`src/rtl/rx_link_monitor_pkg.sv`:
```
// Shared types, control-bit indices, counter widths and helpers for the rx link monitor.
package rx_link_mon_pkg;

    typedef enum logic [1:0] {
        HUNT   = 2'd0,
        ALIGN  = 2'd1,
        LOCKED = 2'd2
    } lm_state_e;

    // Bit positions inside the VIO control word
    localparam int CTRL_CLR = 0;
    localparam int CTRL_EN  = 1;

    localparam int WORD_CNT_W    = 48;
    localparam int ERR_CNT_W     = 32;
    localparam int BIT_ERR_CNT_W = 48;
    localparam int LOST_CNT_W    = 8;

    function automatic logic [5:0] popcount32(input logic [31:0] v);
        logic [5:0] n;
        n = '0;
        for (int i = 0; i < 32; i++) n = n + {5'b0, v[i]};
        return n;
    endfunction

endpackage

```
`src/rtl/rx_link_monitor_if.sv`:
```
// Lane-side and debug-core-side signals of one rx link monitor instance.
interface rx_link_monitor_if;
    logic [31:0] rx_data;
    logic        rx_valid;
    logic [31:0] vio_ctrl;
    logic [31:0] vio_status;
    logic [47:0] ila_data;
    logic [47:0] ila_err;
    logic [47:0] ila_cnt;

    modport master (
        output rx_data, rx_valid, vio_ctrl,
        input  vio_status, ila_data, ila_err, ila_cnt
    );

    modport slave (
        input  rx_data, rx_valid, vio_ctrl,
        output vio_status, ila_data, ila_err, ila_cnt
    );
endinterface

```
`src/rtl/rx_link_monitor_ctrl_sync.sv`:
```
// Two-flop synchronizer with rising-edge detect for quasi-static VIO control bits.
module rx_link_ctrl_sync #(
    parameter int W = 2
) (
    input  logic         clk,
    input  logic         rst,
    input  logic [W-1:0] async_in,
    output logic [W-1:0] sync_out,
    output logic [W-1:0] rise
);
    logic [W-1:0] meta;
    logic [W-1:0] sync;
    logic [W-1:0] sync_d;

    // Metastability chain plus one history flop for edge detection
    always_ff @(posedge clk or posedge rst) begin
        if (rst) begin
            meta   <= '0;
            sync   <= '0;
            sync_d <= '0;
        end else begin
            meta   <= async_in;
            sync   <= meta;
            sync_d <= sync;
        end
    end

    assign sync_out = sync;
    assign rise     = sync & ~sync_d;
endmodule

```
`src/rtl/rx_link_monitor.sv`:
```
// Per-lane incrementing-pattern checker: lock tracking, error counters, ILA/VIO probes.
module rx_link_monitor
    import rx_link_mon_pkg::*;
#(
    parameter int          LOCK_CNT    = 8,
    parameter int          UNLOCK_ERRS = 4,
    parameter logic [31:0] PAT_INC     = 32'd1
) (
    input  logic              rxclk,
    input  logic              rst,
    rx_link_monitor_if.slave  lnk
);
    localparam logic [7:0] LOCK_LAST   = 8'(LOCK_CNT - 1);
    localparam logic [7:0] UNLOCK_LAST = 8'(UNLOCK_ERRS - 1);

    logic [1:0] ctrl_sync, ctrl_rise;
    logic       en, clr_pulse;

    rx_link_ctrl_sync #(.W(2)) u_ctrl_sync (
        .clk      (rxclk),
        .rst      (rst),
        .async_in (lnk.vio_ctrl[1:0]),
        .sync_out (ctrl_sync),
        .rise     (ctrl_rise)
    );

    assign en        = ctrl_sync[CTRL_EN];
    assign clr_pulse = ctrl_rise[CTRL_CLR];

    // Control bits with no function here are deliberately dropped
    logic unused_ctrl;
    assign unused_ctrl = ^{lnk.vio_ctrl[31:2], ctrl_sync[CTRL_CLR], ctrl_rise[CTRL_EN]};

    logic [31:0] d1;
    logic        v1;

    // Stage 1: capture the recovered word
    always_ff @(posedge rxclk or posedge rst) begin
        if (rst) begin
            d1 <= '0;
            v1 <= 1'b0;
        end else begin
            d1 <= lnk.rx_data;
            v1 <= lnk.rx_valid;
        end
    end

    lm_state_e                  state, state_nx;
    logic [31:0]                exp_word, exp_nx;
    logic [7:0]                 good, good_nx;
    logic [7:0]                 bad_run, bad_nx;
    logic [WORD_CNT_W-1:0]      word_cnt, word_nx;
    logic [ERR_CNT_W-1:0]       err_cnt, err_nx;
    logic [BIT_ERR_CNT_W-1:0]   bit_err_cnt, bit_err_nx;
    logic [LOST_CNT_W-1:0]      lost_cnt, lost_nx;
    logic [BIT_ERR_CNT_W:0]     bits_sum;
    logic                       word_inc, err_inc, lost_inc;
    logic                       mis;
    logic [31:0]                diff;
    logic [31:0]                vio_status_q, vio_status_nx;
    logic [47:0]                ila_data_q, ila_data_nx;
    logic [47:0]                ila_err_q, ila_err_nx;

    assign diff = d1 ^ exp_word;
    assign mis  = v1 & (d1 != exp_word);

    // Lock state register
    always_ff @(posedge rxclk or posedge rst) begin
        if (rst) state <= HUNT;
        else     state <= state_nx;
    end

    // Lock transitions; only valid words move the machine, disable overrides all
    always_comb begin
        state_nx = state;
        if (!en) begin
            state_nx = HUNT;
        end else if (v1) begin
            case (state)
                HUNT:    state_nx = ALIGN;
                ALIGN:   if (!mis && good == LOCK_LAST) state_nx = LOCKED;
                LOCKED:  if (mis && bad_run == UNLOCK_LAST) state_nx = HUNT;
                default: state_nx = HUNT;
            endcase
        end
    end

    // Pattern tracking, counter updates and next probe values
    always_comb begin
        exp_nx   = exp_word;
        good_nx  = good;
        bad_nx   = bad_run;
        word_inc = 1'b0;
        err_inc  = 1'b0;
        lost_inc = 1'b0;
        if (en && v1) begin
            case (state)
                HUNT: begin
                    exp_nx  = d1 + PAT_INC;
                    good_nx = '0;
                end
                ALIGN: begin
                    if (mis) begin
                        exp_nx  = d1 + PAT_INC;
                        good_nx = '0;
                    end else begin
                        exp_nx  = exp_word + PAT_INC;
                        good_nx = good + 8'd1;
                        if (good == LOCK_LAST) bad_nx = '0;
                    end
                end
                LOCKED: begin
                    // Once locked the expected value free-runs; no resync on errors
                    word_inc = 1'b1;
                    exp_nx   = exp_word + PAT_INC;
                    if (mis) begin
                        err_inc  = 1'b1;
                        bad_nx   = bad_run + 8'd1;
                        lost_inc = (bad_run == UNLOCK_LAST);
                    end else begin
                        bad_nx = '0;
                    end
                end
                default: ;
            endcase
        end

        bits_sum = {1'b0, bit_err_cnt} + {{(BIT_ERR_CNT_W-5){1'b0}}, popcount32(diff)};

        // Saturating counters; clear takes priority over any same-cycle increment
        word_nx    = (word_inc && !(&word_cnt)) ? word_cnt + 1'b1 : word_cnt;
        err_nx     = (err_inc  && !(&err_cnt))  ? err_cnt  + 1'b1 : err_cnt;
        lost_nx    = (lost_inc && !(&lost_cnt)) ? lost_cnt + 1'b1 : lost_cnt;
        bit_err_nx = !err_inc ? bit_err_cnt :
                     bits_sum[BIT_ERR_CNT_W] ? {BIT_ERR_CNT_W{1'b1}} :
                     bits_sum[BIT_ERR_CNT_W-1:0];
        if (clr_pulse) begin
            word_nx    = '0;
            err_nx     = '0;
            lost_nx    = '0;
            bit_err_nx = '0;
        end

        ila_data_nx   = {state_nx, v1, mis, 12'b0, d1};
        ila_err_nx    = {err_nx[15:0], mis ? diff : 32'b0};
        vio_status_nx = {state_nx, en, 5'b0, lost_nx, err_nx[15:0]};
    end

    // Stage 2: datapath, counters and registered probes
    always_ff @(posedge rxclk or posedge rst) begin
        if (rst) begin
            exp_word     <= '0;
            good         <= '0;
            bad_run      <= '0;
            word_cnt     <= '0;
            err_cnt      <= '0;
            bit_err_cnt  <= '0;
            lost_cnt     <= '0;
            ila_data_q   <= '0;
            ila_err_q    <= '0;
            vio_status_q <= '0;
        end else begin
            exp_word     <= exp_nx;
            good         <= good_nx;
            bad_run      <= bad_nx;
            word_cnt     <= word_nx;
            err_cnt      <= err_nx;
            bit_err_cnt  <= bit_err_nx;
            lost_cnt     <= lost_nx;
            ila_data_q   <= ila_data_nx;
            ila_err_q    <= ila_err_nx;
            vio_status_q <= vio_status_nx;
        end
    end

    assign lnk.ila_data   = ila_data_q;
    assign lnk.ila_err    = ila_err_q;
    assign lnk.ila_cnt    = word_cnt;
    assign lnk.vio_status = vio_status_q;
endmodule

```
`src/flat_wrapper.sv`:
```
// flat-port wrapper written by rule: the top's interface ports become plain ports
module rx_link_monitor_flat import rx_link_mon_pkg::*;
#(
    parameter int          LOCK_CNT    = 8,
    parameter int          UNLOCK_ERRS = 4,
    parameter logic [31:0] PAT_INC     = 32'd1
)
  (rxclk, rst, lnk_rx_data, lnk_rx_valid, lnk_vio_ctrl, lnk_vio_status, lnk_ila_data, lnk_ila_err, lnk_ila_cnt);
  rx_link_monitor_if lnk_i ();
  input  logic rxclk;
  input  logic rst;
  input wire logic [$bits(lnk_i.rx_data)-1:0] lnk_rx_data;
  input wire logic [$bits(lnk_i.rx_valid)-1:0] lnk_rx_valid;
  input wire logic [$bits(lnk_i.vio_ctrl)-1:0] lnk_vio_ctrl;
  output wire logic [$bits(lnk_i.vio_status)-1:0] lnk_vio_status;
  output wire logic [$bits(lnk_i.ila_data)-1:0] lnk_ila_data;
  output wire logic [$bits(lnk_i.ila_err)-1:0] lnk_ila_err;
  output wire logic [$bits(lnk_i.ila_cnt)-1:0] lnk_ila_cnt;
  assign lnk_i.rx_data = lnk_rx_data;
  assign lnk_i.rx_valid = lnk_rx_valid;
  assign lnk_i.vio_ctrl = lnk_vio_ctrl;
  assign lnk_vio_status = lnk_i.vio_status;
  assign lnk_ila_data = lnk_i.ila_data;
  assign lnk_ila_err = lnk_i.ila_err;
  assign lnk_ila_cnt = lnk_i.ila_cnt;
  rx_link_monitor #(.LOCK_CNT(LOCK_CNT), .UNLOCK_ERRS(UNLOCK_ERRS), .PAT_INC(PAT_INC)) u_core (.rxclk(rxclk), .rst(rst), .lnk(lnk_i));
endmodule
```
`config.mk`:
```
export PLATFORM = ihp-sg13g2
export DESIGN_NAME = rx_link_monitor_flat
export DESIGN_NICKNAME = d
export VERILOG_FILES = /design/src/rtl/rx_link_monitor_pkg.sv /design/src/rtl/rx_link_monitor_if.sv /design/src/rtl/rx_link_monitor_ctrl_sync.sv /design/src/rtl/rx_link_monitor.sv /design/src/flat_wrapper.sv
export SDC_FILE = /design/constraint.sdc
export NUM_CORES = 1
export LEC_CHECK = 0
export ABC_AREA = 1
export BUFFER_PORTS_ARGS = -buffer_cell sg13g2_buf_2
export CORE_ASPECT_RATIO = 0.9
export CORE_MARGIN = 35
export CORE_UTILIZATION = 35
export DETAILED_ROUTE_END_ITERATION = 6
export PLACE_DENSITY = 0.59
export SLEW_MARGIN = 0
export SYNTH_ARGS = -nofsm -noshare
export SYNTH_HDL_FRONTEND = slang
export SYNTH_SLANG_ARGS = --single-unit
```
`constraint.sdc`:
```
create_clock -name rxclk -period 10.2 [get_ports rxclk]
set_clock_uncertainty 0.05 [all_clocks]
set_input_delay 1.02 -clock rxclk [delete_from_list [all_inputs] [get_ports rxclk]]
set_output_delay 1.02 -clock rxclk [all_outputs]
set_load 0.05 [all_outputs]
```
=== Word-level counts from Yosys, hierarchy flattened ===
Index checks and enable logic that the tools add are counted.

* Input port bits: 67
* Flip-flop bits (word level): 287
* ROM bits: 0
* Logic and storage cells: 84
* Latch bits: 0
* Memories kept: 0
* Bits in writable memories: 0
* Output and inout bits: 176

* Divide/modulo/power cells: 0
* Magnitude comparators: 0
* Reductions and logical operators: 22
* Mux-type cells: 28
* $add $sub $neg: 7
* Multiply operators: 0
* Bitwise operators: 4
* Equality and inequality tests: 7
* Shifts and indexed selects: 0

{| class="wikitable"
|+ Operators with widths
! kind !! count
|-
| two-way mux 32 bit || 4
|-
| adder 32 x 1 -> 32 bit (second input constant) || 3
|-
| two-way mux 48 bit || 2
|-
| case mux 32 bit (3 select lines) || 1
|-
| adder 48 x 1 -> 48 bit (second input constant) || 1
|-
| two-way mux 8 bit || 6
|-
| AND reduction 48 bit || 1
|-
| inequality test 32 bit || 1
|-
| case mux 8 bit (2 select lines) || 2
|-
| AND reduction 32 bit || 1
|-
| bitwise XOR 32 bit || 1
|-
| adder 8 x 1 -> 8 bit (second input constant) || 3
|-
| equality test 8 x 2 -> 1 bit (second input constant) || 1
|-
| equality test 8 x 3 -> 1 bit (second input constant) || 1
|-
| two-way mux 1 bit || 8
|-
| two-way mux 2 bit || 4
|-
| AND reduction 8 bit || 1
|-
| nonzero test 2 bit || 4
|-
| logical AND 1 bit || 6
|-
| case mux 2 bit (3 select lines) || 1
|-
| logical NOT 1 bit || 4
|-
| AND reduction 2 bit || 2
|-
| AND reduction 4 bit || 1
|-
| nonzero test 3 bit || 1
|-
| 7 further kinds || 8
|}

=== Logic depth before layout (Yosys ltp) ===
Gate-level depths: netlist (run 1).

* Word-level depth: 8
* Gate-level depth with buffers: 28

=== Hierarchy ===
From an unflattened synthesis (run 1), not the netlist that was laid out.

* Cells, all modules: 1327
* Area, all modules: 21564.9 µm²

{| class="wikitable"
|+ Modules (own cells, without submodules)
! module !! times used !! area an instance (µm²) !! sequential area each (µm²) !! cells an instance
|-
| rx_link_monitor || 1 || 21229.2 || 11659.3 || 1316
|-
| rx_link_ctrl_sync || 1 || 335.7 || 293.9 || 11
|}

=== Least setup slack after synthesis (run 1) ===
Ideal clock, no wire load.

* Path kind: reg2reg
* Start point: register u_core.lnk.ila_err[32] (netlist name)
* End point: register u_core.err_cnt[16]
* Data required time: 10.030 ns
* Buffers on the path: 2
* Period minus slack after synthesis: 2.825 ns
* Arrival: 2.655 ns
* Cell stages (with the launch flop): 25
* Slack: 7.375 ns
* Cells stage by stage: dfrbpq_1 > nand2_2 > nor2b_2 > nand2_2 > nor2b_2 > nand2_2 > nor2b_2 > nand2_2 > nor3_2 > nand2_2 > nor2b_2 > nand3_1 > nor3_2 > nand4_1 > nor3_2 > nand4_1 > nor3_2 > nand2_2 > nor2_2 > nand4_1 > buf_4 > nand2_2 > buf_8 > nand3_1 > nand2_1

{| class="wikitable"
|+ RTL lines
! what !! RTL line !! text
|-
| end signal, assigned || rx_link_monitor.sv:167 || <nowiki>err_cnt <= err_nx;</nowiki>
|-
| end, declared || rx_link_monitor.sv:53 || <nowiki>logic [ERR_CNT_W-1:0] err_cnt, err_nx;</nowiki>
|}

==> results by group, run 1 <==
Global routing
  • Largest net degree at the start of global routing: 9
  • Total GRT Usage: 0.0582
  • Grt ovf: 0
  • First-pass GRT wire length: ~66000 um
  • Vias in the first global route: approximately 9200
  • Initial antenna violation count: 0

Timing
  • Relative slew margins: 0.854
  • Period minus WS final: 3.76 ns
  • Max Fclk: 0.266 GHz
  • Period utilisation layout: 0.369
  • Final Hold Fails: 0
  • Final setup vio count: 0
  • Setup TNS: 0 ns
  • Max-fanout violation count: 0
  • Post-route setup slack: 6.44 ns
  • RSZ-0062 raised after global routing: false
  • Worst slew pin tran: around 0.37 ns
  • Max-slew violations: 0

Route
  • 1st-iter DRT viols: ~400
  • Max Used Layer: Metal4
  • Final wirelength: about 46000 um
  • ANT nets after route: 0
  • # DRC: 0
  • First-pass DRT Iterations: 4
  • WL Metal2: around 25000 um
  • Routed Metal3 length: roughly 21000 um
  • Vias per cell: 5.91
  • DR vias: approximately 9000
  • Routed len/inst: 30.1 um
  • Metal4 wire len: about 410 um

Floorplan
  • Core area: a little under 60000 um2
  • Tap cells: 0
  • I/O pin cnt: about 240
  • Die ar.: approximately 98000 um2
  • Rows: 60
  • Die Span Y: 301 um
  • Die Width: ~330 um
  • Initial Util: 0.357

Logic synthesis
  • Synth Cell Area: ~21000 um2
  • Netlist cell types: 30
  • Synth Instances: around 1300
  • FF+latch count, synth: about 240
  • Yosys warning count: 1
  • Seq/Total Area, Yosys: 0.575
  • Syn avg cell area: around 16 um2

CTS
  • Clock sink total: ~240
  • TritonCTS clock tree: done
  • Post-CTS Resized: 0
  • Hold_buf cts: 0
  • CTS Buf Count: 40
  • Clock Tree Buf Depth: 3
  • Postcts setup bufs: 0
  • H-tree levels: 3
  • Clk pin slew, worst setup/hold paths: approximately 0.03 ns
  • Worst skew pair latency: roughly 0.30 ns
  • Clk root buf: buf_8

Run status
  • Run status: finished, final reports clean

Worst setup path
  • Sequence of cells on the critical path: nand2_2 -> nor2b_2 -> nand2_2 -> nor2b_2 -> nand2_2 -> nor2b_2 -> nand2_2 -> nor3_2 -> nand2_2 -> nor2b_2 -> nand3_1 -> nor3_2 -> nand4_1 -> nor3_2 -> nand4_1 -> nor3_2 -> nand2_2 -> nor2_2 -> nand4_1 -> nand2_2 -> buf_1 -> buf_1 -> nand3_1 -> nand2_1
  • CP required: 10.32 ns
  • Crit-path slowest cell: nand4_1
  • Critical path endpoint category: flop
  • Crit Path Category: reg -> reg
  • Arr. time, crit path: just under 4 ns
  • Startpoint types: flop
  • CP delay by family, top: simple AND/OR/NAND/NOR gates
  • CP most frequent cell: nand2_2
  • CP max FO: 8
  • CP peak stage delay: 0.26 ns
  • CP Buf/Inv Count: 2

Power and ir drop
  • Sw Ratio: 0.180
  • Internal cell power: 0.00192 W
  • LEAKAGE: 2250 nW
  • PD cells: between 90 and 100 nW/um2
  • VDD IR-drop max: 1.10 mV
  • Clock power frac: 0.348
  • Comb power frac: 0.072
  • Total design power: ~0.0023 W
  • Share of power burned in registers: 0.580
  • P_sw: roughly 0.00042 W

Finish
  • Area grow syn2layout: 17.2%
  • Fin util: 0.418
  • Final net count: about 1600
  • N_diodes: 0
  • Layout cell share with drive strength beyond 1: 0.171

Placed design
  • HPWL Detailed: between 30000 and 40000 um
  • PortBufs: just under 200
  • Placer Congestion: about 0.52
  • Post-place setup slack: 6.42 ns

Run
  • MaxCap Viol Count: 0

Min path
  • Min-Delay Path Class: reg -> reg
worst reg2reg max path: cells and delay by family (launching register included):
| family | cells | stage delay (ns) |
|---|---|---|
| flip-flops | 1 | 0.25 |
| AND/OR/NAND/NOR | 22 | 2.93 |
| buffers and inverters | 2 | 0.42 |
final cells by class:
class	count	area (um2)
inverter	141	767
timing repair buffer	292	2470
fill	3536	33800
clock buffer	42	1710
multi-input combinational	783	7270
sequential	243	11900
tie	17	123
final timing paths:
path	start	to	slack (ns)	cells past startpoint
max	u_core.lnk.ila_err[32]	u_core.err_cnt[17]	6.44	24
max reg2reg	u_core.lnk.ila_err[32]	u_core.err_cnt[17]	6.44	24
min in group asynchronous	rst	u_core.err_cnt[27]	1.09	2
max in group asynchronous	rst	u_core.exp_word[18]	7.78	7
min reg2reg	u_core.u_ctrl_sync.meta[0]	u_core.u_ctrl_sync.sync_out[0]	0.14	0
min	u_core.u_ctrl_sync.meta[0]	u_core.u_ctrl_sync.sync_out[0]	0.14	0
metal layers:
| layer | GRT usage | vias up |
|---|---|---|
| Metal1 | - | 4796 |
| Metal2 | 0.139 | 4094 |
| Metal3 | 0.0981 | 88 |
| Metal4 | 0 | 0 |
| Metal5 | 0 | - |
cells by family (layout without fill, tap and decap cells):
| group | after synthesis | in the layout | share of synthesized area |
|---|---|---|---|
| simple gates | 577 | 577 | 0.239 |
| xor+xnor | 70 | 70 | 0.0491 |
| compound gates | 136 | 136 | 0.0633 |
| other cells | 1 | 17 | 0.000351 |
| flops | 243 | 243 | 0.575 |
| buf+inv | 235 | 475 | 0.0730 |
power groups by stage:
stage	Clock (W)	Sequential, W	Combinational (W)
floorplan	0	0.00142	0.0000783
global placement	0	0.00137	0.000168
detailed placement	0	0.00137	0.000170
CTS	0.000830	0.00136	0.000170
global route	0.000861	0.00136	0.000183
finish	0.000817	0.00136	0.000168
registers in the layout (all words and copies together), names as in the netlist, 7 cells and up:
| signal | flops |
|---|---|
| u_core.bad_run | 8 |
| u_core.lost_cnt | 7 |
| u_core.d1 | 32 |
| u_core.lnk.ila_err | 47 |
| u_core.good | 8 |
| u_core.lnk.ila_cnt | 48 |
| u_core.exp_word | 32 |
| u_core.err_cnt | 16 |
| u_core.lnk.ila_data | 35 |
metrics by stage:
step	area (um2)	hold WS (ns)	std cells
CTS	24200	0.139	1518
floorplan	20800	0.134	1278
global placement	22500	0.135	1476
detailed placement	22500	0.134	1476
finish	24200	0.139	1518
global route	24200	0.150	1518
Yosys cell counts:
cell type	n	area, um2
a21o_1	2	25.4
a21oi_1	60	544
a221oi_1	4	58.1
a22oi_1	26	282
and2_1	13	118
and3_1	2	25.4
and4_1	1	14.5
buf_1	87	631
buf_2	3	27.2
buf_4	1	14.5
buf_8	3	70.8
dfrbpq_1	243	11900
inv_1	141	767
nand2_1	153	1110
nand2_2	7	76.2
nand2b_1	7	63.5
nand3_1	80	726
nand3b_1	3	38.1
nand4_1	61	664
nor2_1	144	1050
nor2_2	1	10.9
nor2b_1	31	281
nor2b_2	4	50.8
nor3_1	53	481
nor3_2	10	163
nor4_1	7	76.2
o21ai_1	44	399
tielo	1	7.26
xnor2_1	56	813
xor2_1	14	203
cell usage in the layout (no fill, tap or decap):
| cell | instances |
|---|---|
| o21ai_1 | 44 |
| buf_8 | 9 |
| and2_1 | 13 |
| xor2_1 | 14 |
| buf_1 | 97 |
| tielo | 17 |
| a21o_1 | 2 |
| nand3_1 | 80 |
| nand4_1 | 61 |
| and4_1 | 1 |
| a21oi_1 | 60 |
| xnor2_1 | 56 |
| nor3_1 | 53 |
| nor2b_1 | 31 |
| nand2_1 | 153 |
| nor4_1 | 7 |
| nor2_1 | 144 |
| nor3_2 | 10 |
| nand2_2 | 7 |
| nor2_2 | 1 |
| inv_1 | 141 |
| nand3b_1 | 3 |
| a221oi_1 | 4 |
| buf_16 | 33 |
| buf_2 | 195 |
| nand2b_1 | 7 |
| a22oi_1 | 26 |
| dfrbpq_1 | 243 |
| nor2b_2 | 4 |
| and3_1 | 2 |
Power figures use the tool's default switching activity.
==> run 2: changes to the inputs <==
- PLACE_DENSITY: 0.59 -> 0.62
- clock period: 10.2 -> 3.3 ns (I/O delays scaled with it)
==> run 2 against run 1 <==
  * Hold slack lost 0.064 ns
  * Core utilization up 0.46 points
  * Register-to-register slack worse by 6.2 ns
  * Sequential power rose to 3.1 times the previous value
  * Worst setup slack worse by 6.2 ns
  * Critical path depth fell by 7
  * Sequential share of layout area shrank 0.53 points
  * Power grew to 3.1 times the previous value
  * First-iteration DRC count grew 15%
  * Critical path type unchanged
  * Highest routed layer unchanged
==> results by group, run 2 (synthesis results as in run 1) <==
Timing
  • Final setup vio count: 0
  • Worst slew pin tran: around 0.40 ns
  • Period minus WS final: between 3 and 4 ns
  • Fin Hold WS: approximately 0.075 ns
  • Relative slew margins: 0.839
  • Final Hold Fails: 0
  • Max-fanout violation count: 0
  • Max Fclk: 0.332 GHz
  • Max-slew violations: 0
  • Period utilisation layout: 0.913

Finish
  • Final Instance Area: ~25000 um2
  • Fin util: 0.422
  • Layout cell share with drive strength beyond 1: 0.179
  • Commonest non-fill, non-tap cell in the layout: dfrbpq_1
  • Footprint of the multi-input gates: approximately 7300 um2
  • N_diodes: 0
  • Sequential cell area: between 10000 and 15000 um2
  • Most frequent cells in the layout: 243 x dfrbpq_1, 205 x buf_2, 153 x nand2_1
  • Largest register FFs: 48
  • Area grow syn2layout: 18.5%
  • Fillers: ~3500
  • Non-filler cells, final: approximately 1500
  • Final net count: about 1600

Global routing
  • Largest net degree at the start of global routing: 9
  • Initial antenna violation count: 0
  • Grt ovf: 0
  • Total GRT Usage: 0.0591
  • First-pass GRT wire length: 67700 um
  • Vias in the first global route: 9426

Power and ir drop
  • PD cells: slightly below 300 nW/um2
  • Sw Ratio: 0.181
  • Comb power frac: 0.072
  • VDD IR-drop max: slightly above 8 mV
  • LEAKAGE: roughly 2200 nW
  • P_sw: approximately 0.0013 W
  • Internal cell power: between 0.005 and 0.006 W
  • Share of power burned in registers: 0.580
  • Clock power frac: 0.348
  • Total design power: about 0.0073 W

Floorplan
  • Die ar.: ~100000 um2
  • Tap cells: 0
  • Die Span Y: ~300 um
  • Core area: 58000 um2
  • I/O pin cnt: 243
  • Initial Util: 0.357
  • Die Width: roughly 330 um
  • Rows: 60

CTS
  • Clk root buf: buf_8
  • Clock sink total: 243
  • Worst skew pair latency: ~0.29 ns
  • CTS Buf Count: 40
  • Clk pin slew, worst setup/hold paths: 0.03 ns
  • H-tree levels: 3
  • TritonCTS clock tree: done
  • Clock Tree Buf Depth: 3

Route
  • Final wirelength: 46100 um
  • Metal4 wire len: between 600 and 700 um
  • WL Metal2: around 25000 um
  • 1st-iter DRT viols: 448
  • Routed Metal3 length: 20600 um
  • Routed len/inst: roughly 30 um
  • First-pass DRT Iterations: 4
  • # DRC: 0
  • DR vias: 9151
  • Vias per cell: between 5 and 6
  • ANT nets after route: 0

Placed design
  • Placer Congestion: around 0.5
  • PortBufs: 195
  • HPWL Detailed: between 30000 and 40000 um
  • Placed Area: ~23000 um2
  • Placed Cells: 1500

Worst setup path
  • CP max FO: 5
  • Startpoint types: flop
  • Critical path endpoint category: flop
  • Arr. time, crit path: 3.14 ns
  • Crit Path Category: reg -> reg
  • CP required: 3.42 ns

Run status
  • Run status: finished, final reports clean

Min path
  • Min-Delay Path Class: in -> reg

Run
  • MaxCap Viol Count: 0
run 2: timing repair:
item,4_1_cts,5_1_grt
gates resized for setup,0,7
endpoints found under the setup margin,0,62
hold buffers,0,0
setup buffers,0,4
hold endpoints to repair,0,0
run 2: layout make-up:
class	instances	area share
Sequential cell	243	0.486
Inverter	141	0.0314
Tie cell	17	0.00503
Multi-Input combinational cell	783	0.298
Clock buffer	42	0.0697
Timing Repair Buffer	320	0.111
run 2: worst max-delay path, stage by stage (launching register included):
cell and delay, ns:
dfrbpq_1 0.23, nand2_1 0.15, nor3_2 0.16, nand4_1 0.24, nor3_2 0.19, nand4_1 0.20, nor3_2 0.16, nand4_1 0.19
nor3_2 0.21, nand4_1 0.17, buf_4 0.12, nor3_2 0.12, nand4_1 0.21, nor3_2 0.19, nand3_1 0.11, nand3_1 0.06
nand3_1 0.08, nand2_1 0.04
run 2: stage by stage:
step / setup WS [ns] / TNS (ns)
CTS: 0.158 / 0
global placement: 0.204 / 0
global route: -0.00579 / -0.00579
detailed placement: 0.187 / 0
floorplan: 0.475 / 0
finish: 0.286 / 0
run 2: path summary, 6_finish.rpt:
path,from,endpoint,slack [ns],depth (start not counted)
max in group asynchronous,rst,u_core.lnk.ila_data[28],1.94,6
worst min-delay path,lnk_rx_data[31],u_core.d1[31],0.07,1
worst max-delay path,u_core.d1[0],u_core.exp_word[31],0.29,17
min in group asynchronous,rst,u_core.u_ctrl_sync.meta[0],0.27,2
worst min register to register,u_core.u_ctrl_sync.meta[0],u_core.u_ctrl_sync.sync_out[0],0.14,0
worst max register to register,u_core.d1[0],u_core.exp_word[31],0.29,17
run 2: routing by layer:
layer / global-route usage / vias up / part of all wire
Metal1: - / 4857 / -
Metal2: 0.141 / 4184 / 0.54
Metal3: 0.0996 / 110 / 0.45
Metal4: 0.0000431 / 0 / 0.014
Metal5: 0 / - / 0
run 2: power groups by stage:
stage	Combinational (W)	Clock [W]	Sequential (W)
2_1_floorplan	0.000242	0	0.00435
3_3_place_gp	0.000523	0	0.00423
3_5_place_dp	0.000530	0	0.00423
4_1_cts	0.000532	0.00257	0.00421
5_1_grt	0.000576	0.00267	0.00422
6_report	0.000525	0.00253	0.00420
